`src/rtl/uart_pkg.sv`:
```
// Shared definitions for the buffered UART: register offsets, STATUS/CTRL bit positions
// and the 2-bit encoding used by both the TX and RX state machines.
package uart_pkg;

    localparam logic [7:0] UART_DATA   = 8'h00;
    localparam logic [7:0] UART_DIV    = 8'h04;
    localparam logic [7:0] UART_STATUS = 8'h08;
    localparam logic [7:0] UART_CTRL   = 8'h0C;

    localparam int unsigned STAT_TX_BUSY      = 0;
    localparam int unsigned STAT_TX_FULL      = 1;
    localparam int unsigned STAT_RX_VALID     = 2;
    localparam int unsigned STAT_RX_OVERRUN   = 3;
    localparam int unsigned STAT_RX_FRAME_ERR = 4;

    localparam int unsigned CTRL_RX_IRQ_EN = 0;
    localparam int unsigned CTRL_CLR_ERR   = 8;

    localparam logic [1:0] ST_IDLE  = 2'd0;
    localparam logic [1:0] ST_START = 2'd1;
    localparam logic [1:0] ST_DATA  = 2'd2;
    localparam logic [1:0] ST_STOP  = 2'd3;

endpackage

```
`src/rtl/sync_fifo.sv`:
```
// First-word-fall-through synchronous FIFO; DEPTH must be a power of two.
// A pop of a full FIFO frees the slot for a push on the same edge.
module sync_fifo #(
    parameter int unsigned WIDTH = 8,
    parameter int unsigned DEPTH = 16
) (
    input  logic             CLK,
    input  logic             reset,
    input  logic             push,
    input  logic             pop,
    input  logic [WIDTH-1:0] din,
    output logic [WIDTH-1:0] dout,
    output logic             full,
    output logic             empty
);

    localparam int unsigned AW = (DEPTH > 1) ? $clog2(DEPTH) : 1;
    localparam logic [AW:0] PTR_ONE = 1;

    logic [AW:0]      wr_ptr_q, wr_ptr_d;
    logic [AW:0]      rd_ptr_q, rd_ptr_d;
    logic [WIDTH-1:0] mem_q [DEPTH];
    logic             push_ok, pop_ok;

    // Extra pointer MSB distinguishes full from empty when the indices match.
    assign empty   = (wr_ptr_q == rd_ptr_q);
    assign full    = (wr_ptr_q[AW] != rd_ptr_q[AW]) &&
                     (wr_ptr_q[AW-1:0] == rd_ptr_q[AW-1:0]);
    assign pop_ok  = pop & ~empty;
    assign push_ok = push & (~full | pop_ok);
    assign dout    = mem_q[rd_ptr_q[AW-1:0]];

    always_comb begin
        wr_ptr_d = wr_ptr_q;
        rd_ptr_d = rd_ptr_q;
        if (push_ok) wr_ptr_d = wr_ptr_q + PTR_ONE;
        if (pop_ok)  rd_ptr_d = rd_ptr_q + PTR_ONE;
    end

    always_ff @(posedge CLK) begin
        if (reset) begin
            wr_ptr_q <= '0;
            rd_ptr_q <= '0;
        end else begin
            wr_ptr_q <= wr_ptr_d;
            rd_ptr_q <= rd_ptr_d;
        end
    end

    always_ff @(posedge CLK) begin
        if (push_ok) mem_q[wr_ptr_q[AW-1:0]] <= din;
    end

endmodule

```
`src/rtl/uart_fifo.sv`:
```
// Memory-mapped full-duplex UART with TX/RX FIFOs, sticky error flags and a level irq.
// Bit period is DIV+1 clocks; each FSM reloads its own down-counter from DIV.
module uart_fifo
    import uart_pkg::*;
#(
    parameter int unsigned FIFO_DEPTH = 16,
    parameter logic [31:0] DIV_RESET  = 32'd1
) (
    input  logic        CLK,
    input  logic        reset,
    input  logic        wen,
    input  logic        ren,
    input  logic [31:0] addr,
    input  logic [31:0] wdata,
    output logic [31:0] rdata,
    input  logic        rx,
    output logic        tx,
    output logic        irq
);

    logic [7:0]  reg_addr;
    logic        wr_data, wr_div, wr_ctrl, rd_data;
    logic        unused_addr;

    logic [31:0] div_q, div_d;
    logic        rx_irq_en_q, rx_irq_en_d;
    logic        overrun_q, overrun_d;
    logic        frame_err_q, frame_err_d;
    logic [31:0] rdata_q, rdata_d;
    logic        irq_q, irq_d;
    logic [31:0] status;

    logic [1:0]  tx_state_q, tx_state_d;
    logic [31:0] tx_cnt_q, tx_cnt_d;
    logic [2:0]  tx_bit_q, tx_bit_d;
    logic [7:0]  tx_shift_q, tx_shift_d;
    logic        tx_q, tx_d;
    logic        tx_pop, tx_full, tx_empty;
    logic [7:0]  tx_dout;

    logic        rx_sync1_q, rx_sync2_q, rx_prev_q;
    logic [1:0]  rx_state_q, rx_state_d;
    logic [31:0] rx_cnt_q, rx_cnt_d;
    logic [2:0]  rx_bit_q, rx_bit_d;
    logic [7:0]  rx_shift_q, rx_shift_d;
    logic        rx_push, rx_pop, rx_full, rx_empty, rx_frame_evt, rx_overrun_evt;
    logic [7:0]  rx_dout;

    assign reg_addr    = addr[7:0];
    assign unused_addr = ^addr[31:8];
    assign wr_data     = wen && (reg_addr == UART_DATA);
    assign wr_div      = wen && (reg_addr == UART_DIV);
    assign wr_ctrl     = wen && (reg_addr == UART_CTRL);
    assign rd_data     = ren && (reg_addr == UART_DATA);
    assign rx_pop      = rd_data & ~rx_empty;

    sync_fifo #(.WIDTH(8), .DEPTH(FIFO_DEPTH)) u_tx_fifo (
        .CLK   (CLK),
        .reset (reset),
        .push  (wr_data),
        .pop   (tx_pop),
        .din   (wdata[7:0]),
        .dout  (tx_dout),
        .full  (tx_full),
        .empty (tx_empty)
    );

    sync_fifo #(.WIDTH(8), .DEPTH(FIFO_DEPTH)) u_rx_fifo (
        .CLK   (CLK),
        .reset (reset),
        .push  (rx_push),
        .pop   (rx_pop),
        .din   (rx_shift_q),
        .dout  (rx_dout),
        .full  (rx_full),
        .empty (rx_empty)
    );

    // TX: the serial output is registered, so it trails the state by one clock.
    always_comb begin
        tx_state_d = tx_state_q;
        tx_cnt_d   = tx_cnt_q;
        tx_bit_d   = tx_bit_q;
        tx_shift_d = tx_shift_q;
        tx_pop     = 1'b0;
        case (tx_state_q)
            ST_IDLE: begin
                if (!tx_empty) begin
                    tx_pop     = 1'b1;
                    tx_shift_d = tx_dout;
                    tx_cnt_d   = div_q;
                    tx_state_d = ST_START;
                end
            end
            ST_START: begin
                if (tx_cnt_q == '0) begin
                    tx_cnt_d   = div_q;
                    tx_bit_d   = 3'd0;
                    tx_state_d = ST_DATA;
                end else begin
                    tx_cnt_d = tx_cnt_q - 32'd1;
                end
            end
            ST_DATA: begin
                if (tx_cnt_q == '0) begin
                    tx_cnt_d   = div_q;
                    tx_shift_d = {1'b0, tx_shift_q[7:1]};
                    tx_bit_d   = tx_bit_q + 3'd1;
                    if (tx_bit_q == 3'd7) tx_state_d = ST_STOP;
                end else begin
                    tx_cnt_d = tx_cnt_q - 32'd1;
                end
            end
            default: begin
                if (tx_cnt_q == '0) begin
                    if (!tx_empty) begin
                        tx_pop     = 1'b1;
                        tx_shift_d = tx_dout;
                        tx_cnt_d   = div_q;
                        tx_state_d = ST_START;
                    end else begin
                        tx_state_d = ST_IDLE;
                    end
                end else begin
                    tx_cnt_d = tx_cnt_q - 32'd1;
                end
            end
        endcase
        case (tx_state_q)
            ST_START: tx_d = 1'b0;
            ST_DATA:  tx_d = tx_shift_q[0];
            default:  tx_d = 1'b1;
        endcase
    end

    // RX: START waits half a bit so every later sample lands mid-bit.
    always_comb begin
        rx_state_d   = rx_state_q;
        rx_cnt_d     = rx_cnt_q;
        rx_bit_d     = rx_bit_q;
        rx_shift_d   = rx_shift_q;
        rx_push      = 1'b0;
        rx_frame_evt = 1'b0;
        case (rx_state_q)
            ST_IDLE: begin
                if (rx_prev_q && !rx_sync2_q) begin
                    rx_cnt_d   = {1'b0, div_q[31:1]};
                    rx_state_d = ST_START;
                end
            end
            ST_START: begin
                if (rx_cnt_q == '0) begin
                    if (rx_sync2_q) begin
                        rx_state_d = ST_IDLE;
                    end else begin
                        rx_cnt_d   = div_q;
                        rx_bit_d   = 3'd0;
                        rx_state_d = ST_DATA;
                    end
                end else begin
                    rx_cnt_d = rx_cnt_q - 32'd1;
                end
            end
            ST_DATA: begin
                if (rx_cnt_q == '0) begin
                    rx_cnt_d   = div_q;
                    rx_shift_d = {rx_sync2_q, rx_shift_q[7:1]};
                    rx_bit_d   = rx_bit_q + 3'd1;
                    if (rx_bit_q == 3'd7) rx_state_d = ST_STOP;
                end else begin
                    rx_cnt_d = rx_cnt_q - 32'd1;
                end
            end
            default: begin
                if (rx_cnt_q == '0) begin
                    rx_push      = rx_sync2_q;
                    rx_frame_evt = ~rx_sync2_q;
                    rx_state_d   = ST_IDLE;
                end else begin
                    rx_cnt_d = rx_cnt_q - 32'd1;
                end
            end
        endcase
    end

    assign rx_overrun_evt = rx_push & rx_full & ~rx_pop;

    always_comb begin
        status                    = '0;
        status[STAT_TX_BUSY]      = ~tx_empty | (tx_state_q != ST_IDLE);
        status[STAT_TX_FULL]      = tx_full;
        status[STAT_RX_VALID]     = ~rx_empty;
        status[STAT_RX_OVERRUN]   = overrun_q;
        status[STAT_RX_FRAME_ERR] = frame_err_q;

        div_d       = wr_div ? wdata : div_q;
        rx_irq_en_d = wr_ctrl ? wdata[CTRL_RX_IRQ_EN] : rx_irq_en_q;
        overrun_d   = overrun_q;
        frame_err_d = frame_err_q;
        if (wr_ctrl && wdata[CTRL_CLR_ERR]) begin
            overrun_d   = 1'b0;
            frame_err_d = 1'b0;
        end
        // A line event in the same cycle as a clear is not lost.
        if (rx_overrun_evt) overrun_d = 1'b1;
        if (rx_frame_evt)   frame_err_d = 1'b1;

        irq_d   = rx_irq_en_q & ~rx_empty;
        rdata_d = rdata_q;
        if (ren) begin
            case (reg_addr)
                UART_DATA:   rdata_d = rx_empty ? 32'd0 : {24'd0, rx_dout};
                UART_DIV:    rdata_d = div_q;
                UART_STATUS: rdata_d = status;
                UART_CTRL:   rdata_d = {31'd0, rx_irq_en_q};
                default:     rdata_d = 32'd0;
            endcase
        end
    end

    always_ff @(posedge CLK) begin
        if (reset) begin
            div_q       <= DIV_RESET;
            rx_irq_en_q <= 1'b0;
            overrun_q   <= 1'b0;
            frame_err_q <= 1'b0;
            rdata_q     <= '0;
            irq_q       <= 1'b0;
            tx_state_q  <= ST_IDLE;
            tx_cnt_q    <= '0;
            tx_bit_q    <= '0;
            tx_shift_q  <= '0;
            tx_q        <= 1'b1;
            rx_sync1_q  <= 1'b1;
            rx_sync2_q  <= 1'b1;
            rx_prev_q   <= 1'b1;
            rx_state_q  <= ST_IDLE;
            rx_cnt_q    <= '0;
            rx_bit_q    <= '0;
            rx_shift_q  <= '0;
        end else begin
            div_q       <= div_d;
            rx_irq_en_q <= rx_irq_en_d;
            overrun_q   <= overrun_d;
            frame_err_q <= frame_err_d;
            rdata_q     <= rdata_d;
            irq_q       <= irq_d;
            tx_state_q  <= tx_state_d;
            tx_cnt_q    <= tx_cnt_d;
            tx_bit_q    <= tx_bit_d;
            tx_shift_q  <= tx_shift_d;
            tx_q        <= tx_d;
            rx_sync1_q  <= rx;
            rx_sync2_q  <= rx_sync1_q;
            rx_prev_q   <= rx_sync2_q;
            rx_state_q  <= rx_state_d;
            rx_cnt_q    <= rx_cnt_d;
            rx_bit_q    <= rx_bit_d;
            rx_shift_q  <= rx_shift_d;
        end
    end

    assign rdata = rdata_q;
    assign tx    = tx_q;
    assign irq   = irq_q;

endmodule
```
`config.mk`:
```
export PLATFORM = asap7
export DESIGN_NAME = uart_fifo
export DESIGN_NICKNAME = d
export VERILOG_FILES = /design/src/rtl/uart_pkg.sv /design/src/rtl/sync_fifo.sv /design/src/rtl/uart_fifo.sv
export SDC_FILE = /design/constraint.sdc
export NUM_CORES = 1
export LEC_CHECK = 0
export BUFFER_PORTS_ARGS = -buffer_cell BUFx2_ASAP7_75t_R
export CAP_MARGIN = 20
export CELL_PAD_IN_SITES_DETAIL_PLACEMENT = 0
export CELL_PAD_IN_SITES_GLOBAL_PLACEMENT = 1
export CORE_AREA = 1.5 1.5 28.9 26.3
export CORNER = BC
export CTS_CLUSTER_DIAMETER = 40
export CTS_CLUSTER_SIZE = 10
export DETAILED_ROUTE_END_ITERATION = 10
export DIE_AREA = 0 0 30.4 27.8
export PLACE_DENSITY_LB_ADDON = 0.1
export SLEW_MARGIN = 25
export SYNTH_ARGS = -nofsm -noshare
export SYNTH_HDL_FRONTEND = slang
export SYNTH_HIERARCHICAL = 1
export SYNTH_MINIMUM_KEEP_SIZE = 0
export SYNTH_SLANG_ARGS = --single-unit
```
`constraint.sdc`:
```
# times in ps, capacitances in fF
create_clock -name CLK -period 403 [get_ports CLK]
set_input_delay 0 -clock CLK [delete_from_list [all_inputs] [get_ports CLK]]
set_output_delay 0 -clock CLK [all_outputs]
set_load 1 [all_outputs]
```
==> results.json, run 1 <==
{
  "cts_buffers": 50,
  "layout.nets": 2846,
  "finalCriticalPeriod_ps": 372,
  "dieArea_um2": 845,
  "synth_nets": 2667,
  "hold_violations": 0,
  "synth_warnings": 34,
  "ys_seq_area_share_pct": 39.0,
  "layout_setup_ws_ps": 30.5,
  "worst-path-buf-inv": 2,
  "critical-path-top-delay-family": "simple AND/OR/NAND/NOR gates",
  "die_h_um": 27.8,
  "clock.fmax_mhz": 2680,
  "root_buffer": "BUFx8",
  "area_growth_pct": 9.20,
  "synth_cells": 2598,
  "async_reset_ff_share_pct": 0,
  "dr.pass1.iters": 4,
  "clk_pin_slew_worst_paths_ps": 9,
  "ys_ff_latch": 446,
  "grt_max_degree": 82,
  "wirelength_um": 7590,
  "place.gp.congestion": 0.571,
  "crit_top_cell": "INVx1",
  "cts.sinks": 446,
  "cp-end-kind": "flip-flop",
  "yosysTopAreaCell": "DFFHQNx1",
  "top_usage_layer": "M2",
  "cts_resized": 0,
  "place_ws_ps": 36.6,
  "finalSetupViolCount": 0,
  "use_m3_pct": 20.4,
  "finClkSkew_ps": 10.3,
  "dp.cells": 2737,
  "r2r_cells": 10,
  "post-route-util_pct": 54.1,
  "peakVddDrop_uv": 8030,
  "final_cells": 3011,
  "drv_slew": 0,
  "crit_fanout": 16,
  "wl_per_cell_um": 2.52,
  "synth.distinct_cells": 47,
  "grt_use_m2_pct": 26.6,
  "fin_area_um2": 364,
  "drcViolationCount": 0,
  "power.density_nw_per_um2": 11100,
  "status": "complete, no violations",
  "portBuffers": 78,
  "maxSlewHeadroom_pct": 31.6,
  "ctsLongestPathBuffers": 3,
  "cp-start-kind": "flip-flop",
  "worst_pin_slew_ps": 219,
  "dpl_cell_area_um2": 332,
  "path_cells": "AND5x2, AND3x4, NAND3x2, OR4x1, INVx1, INVx1, OR5x1, AO21x1, NAND2x1, OA21x2",
  "dp_hpwl_um": 4860,
  "synthFlopType": "DFFHQNx1",
  "yosys-top-cells-area": "DFFHQNx1, NAND2x1, OA21x2",
  "drive_gt1_share_pct": 37.4,
  "die_x_um": 30.4,
  "power_leakage_nw": 258,
  "worstPathArrival_ps": 435,
  "finalCritPeriodShare_pct": 92.4,
  "synth_area_um2": 333,
  "crit_required_ps": 466,
  "whs_path_depth": 7,
  "start_util_pct": 49.6,
  "cp.depth": 10,
  "antenna_cells": 0,
  "pin_count": 103,
  "clock_latency_ps": 77,
  "crit_slowest_cell": "DFFHQNx1",
  "rsz0062_at_grt": "false",
  "cts_tree": "built",
  "grt_pass1_vias": 21600,
  "use_m4_pct": 2.14,
  "setup_tns_ps": 0,
  "grt_usage_pct": 10.5,
  "drt_iter0_markers": 592,
  "grt_pass1_wl_um": 11500,
  "synth_top_cell_area_share_pct": 39.0,
  "h-tree-depth": 2,
  "max_stage_delay_ps": 54,
  "core_area_um2": 673,
  "drt.antenna.violating_nets": 0,
  "rows": 91,
  "grt_overflow": 0,
  "num_vias": 23900,
  "hold_class": "in2reg",
  "critical_path_class": "reg2reg",
  "maxCapViolCount": 0,
  "viasPerCell": 7.93,
  "synth.avg_cell_area_um2": 0.128
}
==> through the flow <==
stage               power (mW)  hold WS (ps)
detailed placement        2.22          16.5
global route              4.13          4.89
global placement          2.22          16.4
floorplan                 2.18          4.55
finish                    4.05          7.54
CTS                       4.06         0.554
==> registers in the layout (all words and copies together) (netlist names), 5 cells and up, named ones only <==
register            count
u_tx_fifo/rd_ptr_q      5
rx_cnt_q               32
u_tx_fifo/wr_ptr_q      5
rdata                  32
tx_cnt_q               32
u_rx_fifo/rd_ptr_q      5
div_q                  32
tx_shift_q              8
u_tx_fifo/mem_q       128
u_rx_fifo/mem_q       128
u_rx_fifo/wr_ptr_q      5
rx_shift_q              8
==> worst reg2reg max path: cells and delay by family (launching register included) <==
family,cells,stage delay [ps]
and+or+nand+nor,6,194
DFF,1,54
AOI/OAI and AO/OA,2,69
buffers and inverters,2,45
==> per-layer routing <==
metal	up-vias	routed length [µm]	share of wire [%]
M1	9277	-	-
M2	13300	3300	43
M3	1112	3560	47
M4	149	580	7.6
M5	0	152	2.0
M6	0	0	0
M7	-	0	0
==> where the power goes <==
part | switching (mW) | total [mW] | internal, mW | leakage (nW)
combinational | 0.242 | 0.478 | 0.236 | 173
sequential | 0.0258 | 1.74 | 1.71 | 69.3
clock | 0.704 | 1.83 | 1.13 | 16.4
total | 0.972 | 4.05 | 3.07 | 258
==> area by class of cell <==
class / instances / area (µm²)
Inverter: 292 / 12.8
Multi-Input combinational cell: 1659 / 173
Sequential cell: 446 / 130
Tap cell: 228 / 6.65
Clock inverter: 3 / 0.656
Fill cell: 3491 / 309
Timing Repair Buffer: 328 / 24.6
Clock buffer: 55 / 15.9
==> cell usage after synthesis, types with 2 or more instances <==
library cell / number
OA31x2: 2
AND5x2: 6
AND5x1: 17
OAI21x1: 19
XOR2x2: 35
AND3x1: 113
AO22x1: 8
AO21x1: 129
BUFx4f: 12
XNOR2x2: 21
NAND2x2: 4
AND3x2: 2
OR2x2: 15
XOR2x1: 2
AO32x1: 17
AOI22x1: 10
OR4x1: 35
AO222x2: 13
OR3x1: 59
BUFx2: 141
NAND3x1: 3
OA33x2: 16
OA22x2: 4
AO221x1: 8
INVx1: 292
BUFx6f: 24
NOR3x1: 7
NOR2x1: 46
AND2x2: 40
BUFx3: 24
OA222x2: 7
AOI211x1: 16
DFFHQNx1: 446
OA211x2: 210
AOI21x1: 25
OA21x2: 268
AND4x1: 33
NAND2x1: 428
OR5x1: 14
AND4x2: 2
OAI22x1: 14
XNOR2x1: 6
==> cells by family (layout without fill, tap and decap cells) <==
| logic type | Yosys count | in the layout | share of synthesized area (%) |
|---|---|---|---|
| and+or+nand+nor | 828 | 828 | 23.1 |
| AOI/OAI and AO/OA | 767 | 767 | 25.7 |
| buffers and inverters | 493 | 678 | 9.01 |
| DFF | 446 | 446 | 39.0 |
| xor gates and xnor gates | 64 | 64 | 3.11 |
==> cell usage in the layout, fill, tap and decap left out, types with 19 or more instances in the layout <==
master	n
XOR2x2	35
DFFHQNx1	442
OR4x1	35
XNOR2x2	21
NOR2x1	46
OR3x1	59
AOI21x1	25
BUFx3	30
OA211x2	210
NAND2x1	428
BUFx16f	46
AND3x1	113
AND2x2	40
OA21x2	268
BUFx2	298
OAI21x1	19
INVx1	291
AO21x1	129
AND4x1	33
==> worst paths after layout <==
path                                  start                endpoint  slack [ps]
worst max register to register  rx_cnt_q[0]  u_rx_fifo/mem_q[14][1]          31
worst max-delay path            rx_cnt_q[0]  u_rx_fifo/mem_q[14][1]          31
worst min register to register   rx_sync1_q              rx_sync2_q          32
worst min-delay path              wdata[30]               div_q[30]           8
==> what timing repair did <==
item,in CTS,in global routing
setup buffers,0,0
endpoints found under the hold margin,224,1
hold buffers,215,1
(Power assumes the default switching activity.)
==> inputs of run 2 (changes only) <==
RECOVER_POWER = 50   (was unset)
==> run 2 against run 1 <==
  * Final cell count unchanged
  * Sequential power is essentially flat
  * Non-clock buffer count did not move
  * Wire length shrank 0.21%
  * Sequential share of layout area is 0.072 points higher
  * First-iteration DRC count fell by 7.4%
  * Utilization down 0.11 points
  * The run now ends with capacitance limit, slew limit unresolved
  * Register-to-register slack got worse by 8 ps
  * Largest power group unchanged
==> results.json, run 2 (same netlist as run 1, synthesis figures left out) <==
{
  "status": "finished with violations",
  "failed_checks": "capacitance limit, slew limit",
  "wl_per_cell_um": 2.51,
  "finalSetupViolCount": 0,
  "drive_gt1_share_pct": 37.2,
  "root_buffer": "BUFx8",
  "cts_buffers": 50,
  "final_cell_mix": "DFFHQNx1, NAND2x1, BUFx2",
  "cts_hold_buf": 215,
  "cp-start-kind": "flip-flop",
  "rows": 91,
  "setup_tns_ps": 0,
  "hold_end": "div_q[30]",
  "layout.nets": 2846,
  "grt_overflow": 0,
  "grt_usage_pct": 10.5,
  "post-route-util_pct": 54.0,
  "maxSlewHeadroom_pct": -6.93,
  "hold_violations": 0,
  "antenna_cells": 0,
  "cts_tree": "built",
  "r2r_end": "u_rx_fifo/mem_q[14][1]",
  "r2r_cells": 10,
  "drcViolationCount": 0,
  "clock.fmax_mhz": 2630,
  "rsz0062_at_grt": "false",
  "finalCriticalPeriod_ps": 380,
  "crit_slowest_cell": "DFFHQNx1",
  "clk_pin_slew_worst_paths_ps": 9,
  "die_h_um": 27.8,
  "cts.sinks": 446,
  "critical_path_class": "reg2reg",
  "num_vias": 23700,
  "place.gp.congestion": 0.571,
  "crit_required_ps": 466,
  "dieArea_um2": 845,
  "drv_slew": 99,
  "viasPerCell": 7.89,
  "postCtsSetupBuffers": 0,
  "dp_hpwl_um": 4860,
  "worstPathArrival_ps": 443,
  "grt_pass1_vias": 21600,
  "crit_fanout": 16,
  "whs_ps": 7.66,
  "worst_pin_slew_ps": 342,
  "grt_pass1_wl_um": 11500,
  "h-tree-depth": 2,
  "core_area_um2": 673,
  "whs_path_depth": 7,
  "die_x_um": 30.4,
  "power_leakage_nw": 257,
  "dr.pass1.iters": 4,
  "maxCapViolCount": 2,
  "cp-end-kind": "flip-flop",
  "ctsLongestPathBuffers": 3,
  "peakVddDrop_uv": 8020,
  "pin_count": 103,
  "drt.antenna.violating_nets": 0,
  "clock_latency_ps": 78,
  "power.density_nw_per_um2": 11100,
  "finClkSkew_ps": 10.6,
  "wirelength_um": 7570,
  "hp-start": "wdata[30]",
  "crit_top_cell": "INVx1",
  "portBuffers": 78,
  "grt_max_degree": 82,
  "finalCritPeriodShare_pct": 94.3,
  "drt_iter0_markers": 548,
  "hold_class": "in2reg",
  "path_cells": "AND5x2, AND3x4, NAND3x1, OR4x1, INVx1, INVx1, OR5x1, AO21x1, NAND2x1, OA21x2",
  "max_stage_delay_ps": 54,
  "reg2reg_setup_slack_ps": 23,
  "start_util_pct": 49.6,
  "area_growth_pct": 8.97,
  "final_common_cell": "DFFHQNx1",
  "cts_resized": 0,
  "r2r-start": "rx_cnt_q[0]",
  "power_mw": 4.04
}
-- run 2: worst max-delay path, delay by kind of cell, from the launching register on --
kind,cells,cell delay (ps)
flip-flops,1,54
buffers and inverters,2,44
AO/OA/AOI/OAI,2,69
AND/OR/NAND/NOR,6,189
-- run 2: power breakdown --
part           total, mW  switching, mW  internal [mW]
clock               1.83          0.704           1.13
combinational      0.475          0.239          0.236
sequential          1.74         0.0258           1.71
total               4.04          0.969           3.07
-- run 2: area by class of cell --
cell class | count | area (µm²)
Fill cell | 3499 | 309
Tap cell | 228 | 6.65
Clock buffer | 55 | 15.9
Clock inverter | 3 | 0.656
Timing Repair Buffer | 328 | 24.4
Sequential cell | 446 | 130
Inverter | 292 | 12.8
Multi-Input combinational cell | 1659 | 173
-- run 2: worst max path at each step --
| stage | startpoint | endpoint | cells past startpoint |
|---|---|---|---|
| finish | rx_cnt_q[0] | u_rx_fifo/mem_q[14][1] | 10 |
| global route | rx_cnt_q[0] | u_rx_fifo/mem_q[14][1] | 10 |
| CTS | rx_cnt_q[0] | u_rx_fifo/mem_q[14][1] | 10 |
| detailed placement | rx_cnt_q[0] | u_rx_fifo/mem_q[14][1] | 10 |
| global placement | rx_cnt_q[0] | u_rx_fifo/mem_q[14][1] | 10 |
| floorplan | rx_cnt_q[0] | u_rx_fifo/mem_q[2][5] | 13 |
-- run 2: stage by stage --
step | instance area, µm² | worst slack, ps | std cells
6_report | 363 | 22.9 | 3011
5_1_grt | 363 | 10.4 | 3011
4_1_cts | 364 | 36.8 | 3010
3_5_place_dp | 332 | 36.6 | 2737
3_3_place_gp | 332 | 39.1 | 2737
2_1_floorplan | 333 | 69.5 | 2598
-- run 2: per-layer routing --
layer	routed length, µm	share of wire [%]	track usage, %	vias to the layer above
M7	0	0	0	-
M6	0	0	0	0
M5	152	2.0	1.73	2
M4	585	7.7	2.14	155
M3	3540	47	20.4	1127
M2	3290	43	26.6	13200
M1	-	-	-	9278
==> inputs of run 3 (changes only) <==
ABC_AREA = 1   (was unset)
CORE_AREA = 1.5 1.5 31.4 28.6   (was 1.5 1.5 28.9 26.3)
DIE_AREA = 0 0 32.9 30.1   (was 0 0 30.4 27.8)
==> run 3 against run 2 <==
  * The flow still finishes with violations (capacitance limit, slew limit)
  * Clock-buffer cell count shrank 4
  * Final area grew 17%
  * Global-route usage grew 1.1 points
  * Hold slack lost 4.1 ps
  * Critical path type unchanged
==> results.json, run 3 <==
{
  "grt_usage_pct": 11.6,
  "synthTopCellsByCount": "DFFHQNx1, NAND2x1, INVx1",
  "synthFlopType": "DFFHQNx1",
  "worst_pin_slew_ps": 368,
  "ys_ff_latch": 446,
  "r2r_cells": 12,
  "power_leakage_nw": 283,
  "ys_seq_area_share_pct": 32.6,
  "drt_iter0_markers": 425,
  "cp-start-kind": "flip-flop",
  "grt_pass1_wl_um": 14600,
  "rsz0062_at_grt": "false",
  "worst-path-buf-inv": 2,
  "hold_class": "in2reg",
  "h-tree-depth": 2,
  "area_growth_pct": 6.67,
  "cts_resized": 0,
  "clock_power_share_pct": 38.4,
  "layout.nets": 3440,
  "pin_count": 103,
  "hp-start": "ren",
  "synth_nets": 3281,
  "cts_tree": "built",
  "critical-path-top-delay-family": "simple AND/OR/NAND/NOR gates",
  "synth.avg_cell_area_um2": 0.124,
  "crit_slowest_cell": "DFFHQNx1",
  "synth_area_um2": 399,
  "dieArea_um2": 990,
  "grt_max_degree": 84,
  "multi_input_area_um2": 228,
  "power.density_nw_per_um2": 11200,
  "postCtsSetupBuffers": 0,
  "r2r-start": "tx_cnt_q[0]",
  "portBuffers": 78,
  "yosysTopAreaCell": "DFFHQNx1",
  "antenna_cells": 0,
  "worstPathArrival_ps": 437,
  "ctsLongestPathBuffers": 3,
  "final_cell_mix": "DFFHQNx1, NAND2x1, INVx1",
  "dp_hpwl_um": 6410,
  "drt.antenna.violating_nets": 0,
  "num_vias": 28000,
  "place.gp.congestion": 0.564,
  "r2r_end": "u_tx_fifo/mem_q[6][6]",
  "dr.pass1.iters": 4,
  "maxSlewHeadroom_pct": -15.0,
  "failed_checks": "capacitance limit, slew limit",
  "dp.cells": 3350,
  "crit_required_ps": 470,
  "area.sequential_um2": 130,
  "grt_overflow": 0,
  "rows": 99,
  "synth_top_cell_area_share_pct": 32.6,
  "switching_share_pct": 30.5,
  "critical_path_class": "reg2reg",
  "drive_gt1_share_pct": 19.9,
  "crit_fanout": 36,
  "max_stage_delay_ps": 52,
  "synth.distinct_cells": 37,
  "maxCapViolCount": 1,
  "synth_warnings": 34,
  "drcViolationCount": 0,
  "p_seq_share_pct": 39.1,
  "reg2reg_setup_slack_ps": 33,
  "internal_power_mw": 3.31,
  "power.net_switching_mw": 1.45,
  "wirelength_um": 9740,
  "path_cells": "NAND2x2, NOR2x2, NAND2x1, NOR2x1, AOI21x1, NOR2x2, AND2x2, INVx1, AOI21x1, BUFx6f, NAND3x1, NAND2x1",
  "nFillCells": 4170,
  "viasPerCell": 7.72,
  "root_buffer": "BUFx8",
  "synth.most_common_cell": "DFFHQNx1",
  "setup_tns_ps": 0,
  "hold_violations": 0,
  "start_util_pct": 50.0,
  "grt_pass1_vias": 25700,
  "whs_path_depth": 7,
  "peakVddDrop_uv": 5860,
  "drv_slew": 64,
  "final_common_cell": "DFFHQNx1",
  "cp-end-kind": "flip-flop",
  "clock_latency_ps": 77,
  "final_cells": 3621,
  "core_area_um2": 798,
  "cts.sinks": 446,
  "die_h_um": 30.1,
  "fin_area_um2": 425,
  "clock.fmax_mhz": 2700,
  "cts_hold_buf": 217,
  "post-route-util_pct": 53.3,
  "finClkSkew_ps": 9.59,
  "synth_cells": 3212,
  "finalCriticalPeriod_ps": 370,
  "hold_end": "rdata[6]",
  "wl_per_cell_um": 2.69,
  "dpl_cell_area_um2": 394,
  "finalCritPeriodShare_pct": 91.9,
  "finalSetupViolCount": 0,
  "clk_pin_slew_worst_paths_ps": 9,
  "cts_buffers": 50,
  "status": "finished with violations",
  "yosys-top-cells-area": "DFFHQNx1, NAND2x1, NAND3x1",
  "p_comb_share_pct": 22.5,
  "async_reset_ff_share_pct": 0,
  "die_x_um": 32.9
}
[run 3: changes by cell type after synthesis, sizes merged, moves of 103 or more]
cell	change
AO21	+249
OA211	-185
NAND3	+205
NOR2	+199
OA21	-154
OAI21	+227
AOI21	+179
INV	+103
[run 3: area by class of cell]
class	count	share of cell area, %
flip-flops and latches	446	30.6
inverters	395	4.07
clock buffers	51	3.67
multi-input cells	2131	53.5
clock inverters	3	0.195
well taps	248	1.70
repair buffers	347	6.28
[run 3: metal layers]
layer  track usage [%]  part of all wire (%)  vias up  wire, µm
M4                2.40                   8.3      174       813
M2                28.4                    41    15600      3980
M3                23.5                    48     1390      4700
M6                   0                     0        0         0
M5                1.99                   2.6        0       252
M1                   -                     -    10800         -
M7                   0                     0        -         0
[run 3: stage by stage]
step                setup WS, ps  hold slack [ps]  total power [mW]
floorplan                   56.3             4.55              2.83
detailed placement          53.5             18.9              2.94
CTS                         62.4           0.0995              4.77
global placement            54.1             19.4              2.93
finish                      32.8             3.61              4.76
global route                18.5             2.03              4.88
[run 3: power groups by stage]
stage	clock network [mW]	logic (mW)	registers, mW
floorplan	0	0.933	1.89
global placement	0	1.03	1.90
detailed placement	0	1.03	1.91
CTS	1.84	1.07	1.86
global route	1.90	1.11	1.86
finish	1.83	1.07	1.86
[run 3: worst max-delay path by stage]
stage          slack (ps)                   from                      to  cells after the start
2_1_floorplan          56            tx_cnt_q[0]   u_tx_fifo/wr_ptr_q[1]                     15
6_report               33            tx_cnt_q[0]   u_tx_fifo/mem_q[6][6]                     12
3_5_place_dp           54  u_rx_fifo/wr_ptr_q[1]   u_rx_fifo/mem_q[4][4]                     11
4_1_cts                62            tx_cnt_q[0]   u_tx_fifo/mem_q[7][4]                     12
3_3_place_gp           54  u_rx_fifo/wr_ptr_q[1]   u_rx_fifo/mem_q[4][4]                     11
5_1_grt                19            tx_cnt_q[0]  u_tx_fifo/mem_q[11][7]                     11
[run 3: logic make-up (layout without fill, tap and decap cells)]
| family | Yosys count | in the layout | share of synthesized area [%] |
|---|---|---|---|
| simple gates | 1041 | 1041 | 27.4 |
| compound gates | 1036 | 1036 | 27.6 |
| buf+inv | 635 | 796 | 10.2 |
| flops | 446 | 446 | 32.6 |
| xor+xnor | 53 | 53 | 2.15 |
| fa+ha+maj | 1 | 1 | 0.0329 |
[run 3: worst min-delay path, stage by stage]
cell     delay, ps
BUFx2           10
BUFx2           11
BUFx2           15
INVx1            6
BUFx3           25
AOI21x1         15
AOI21x1          6
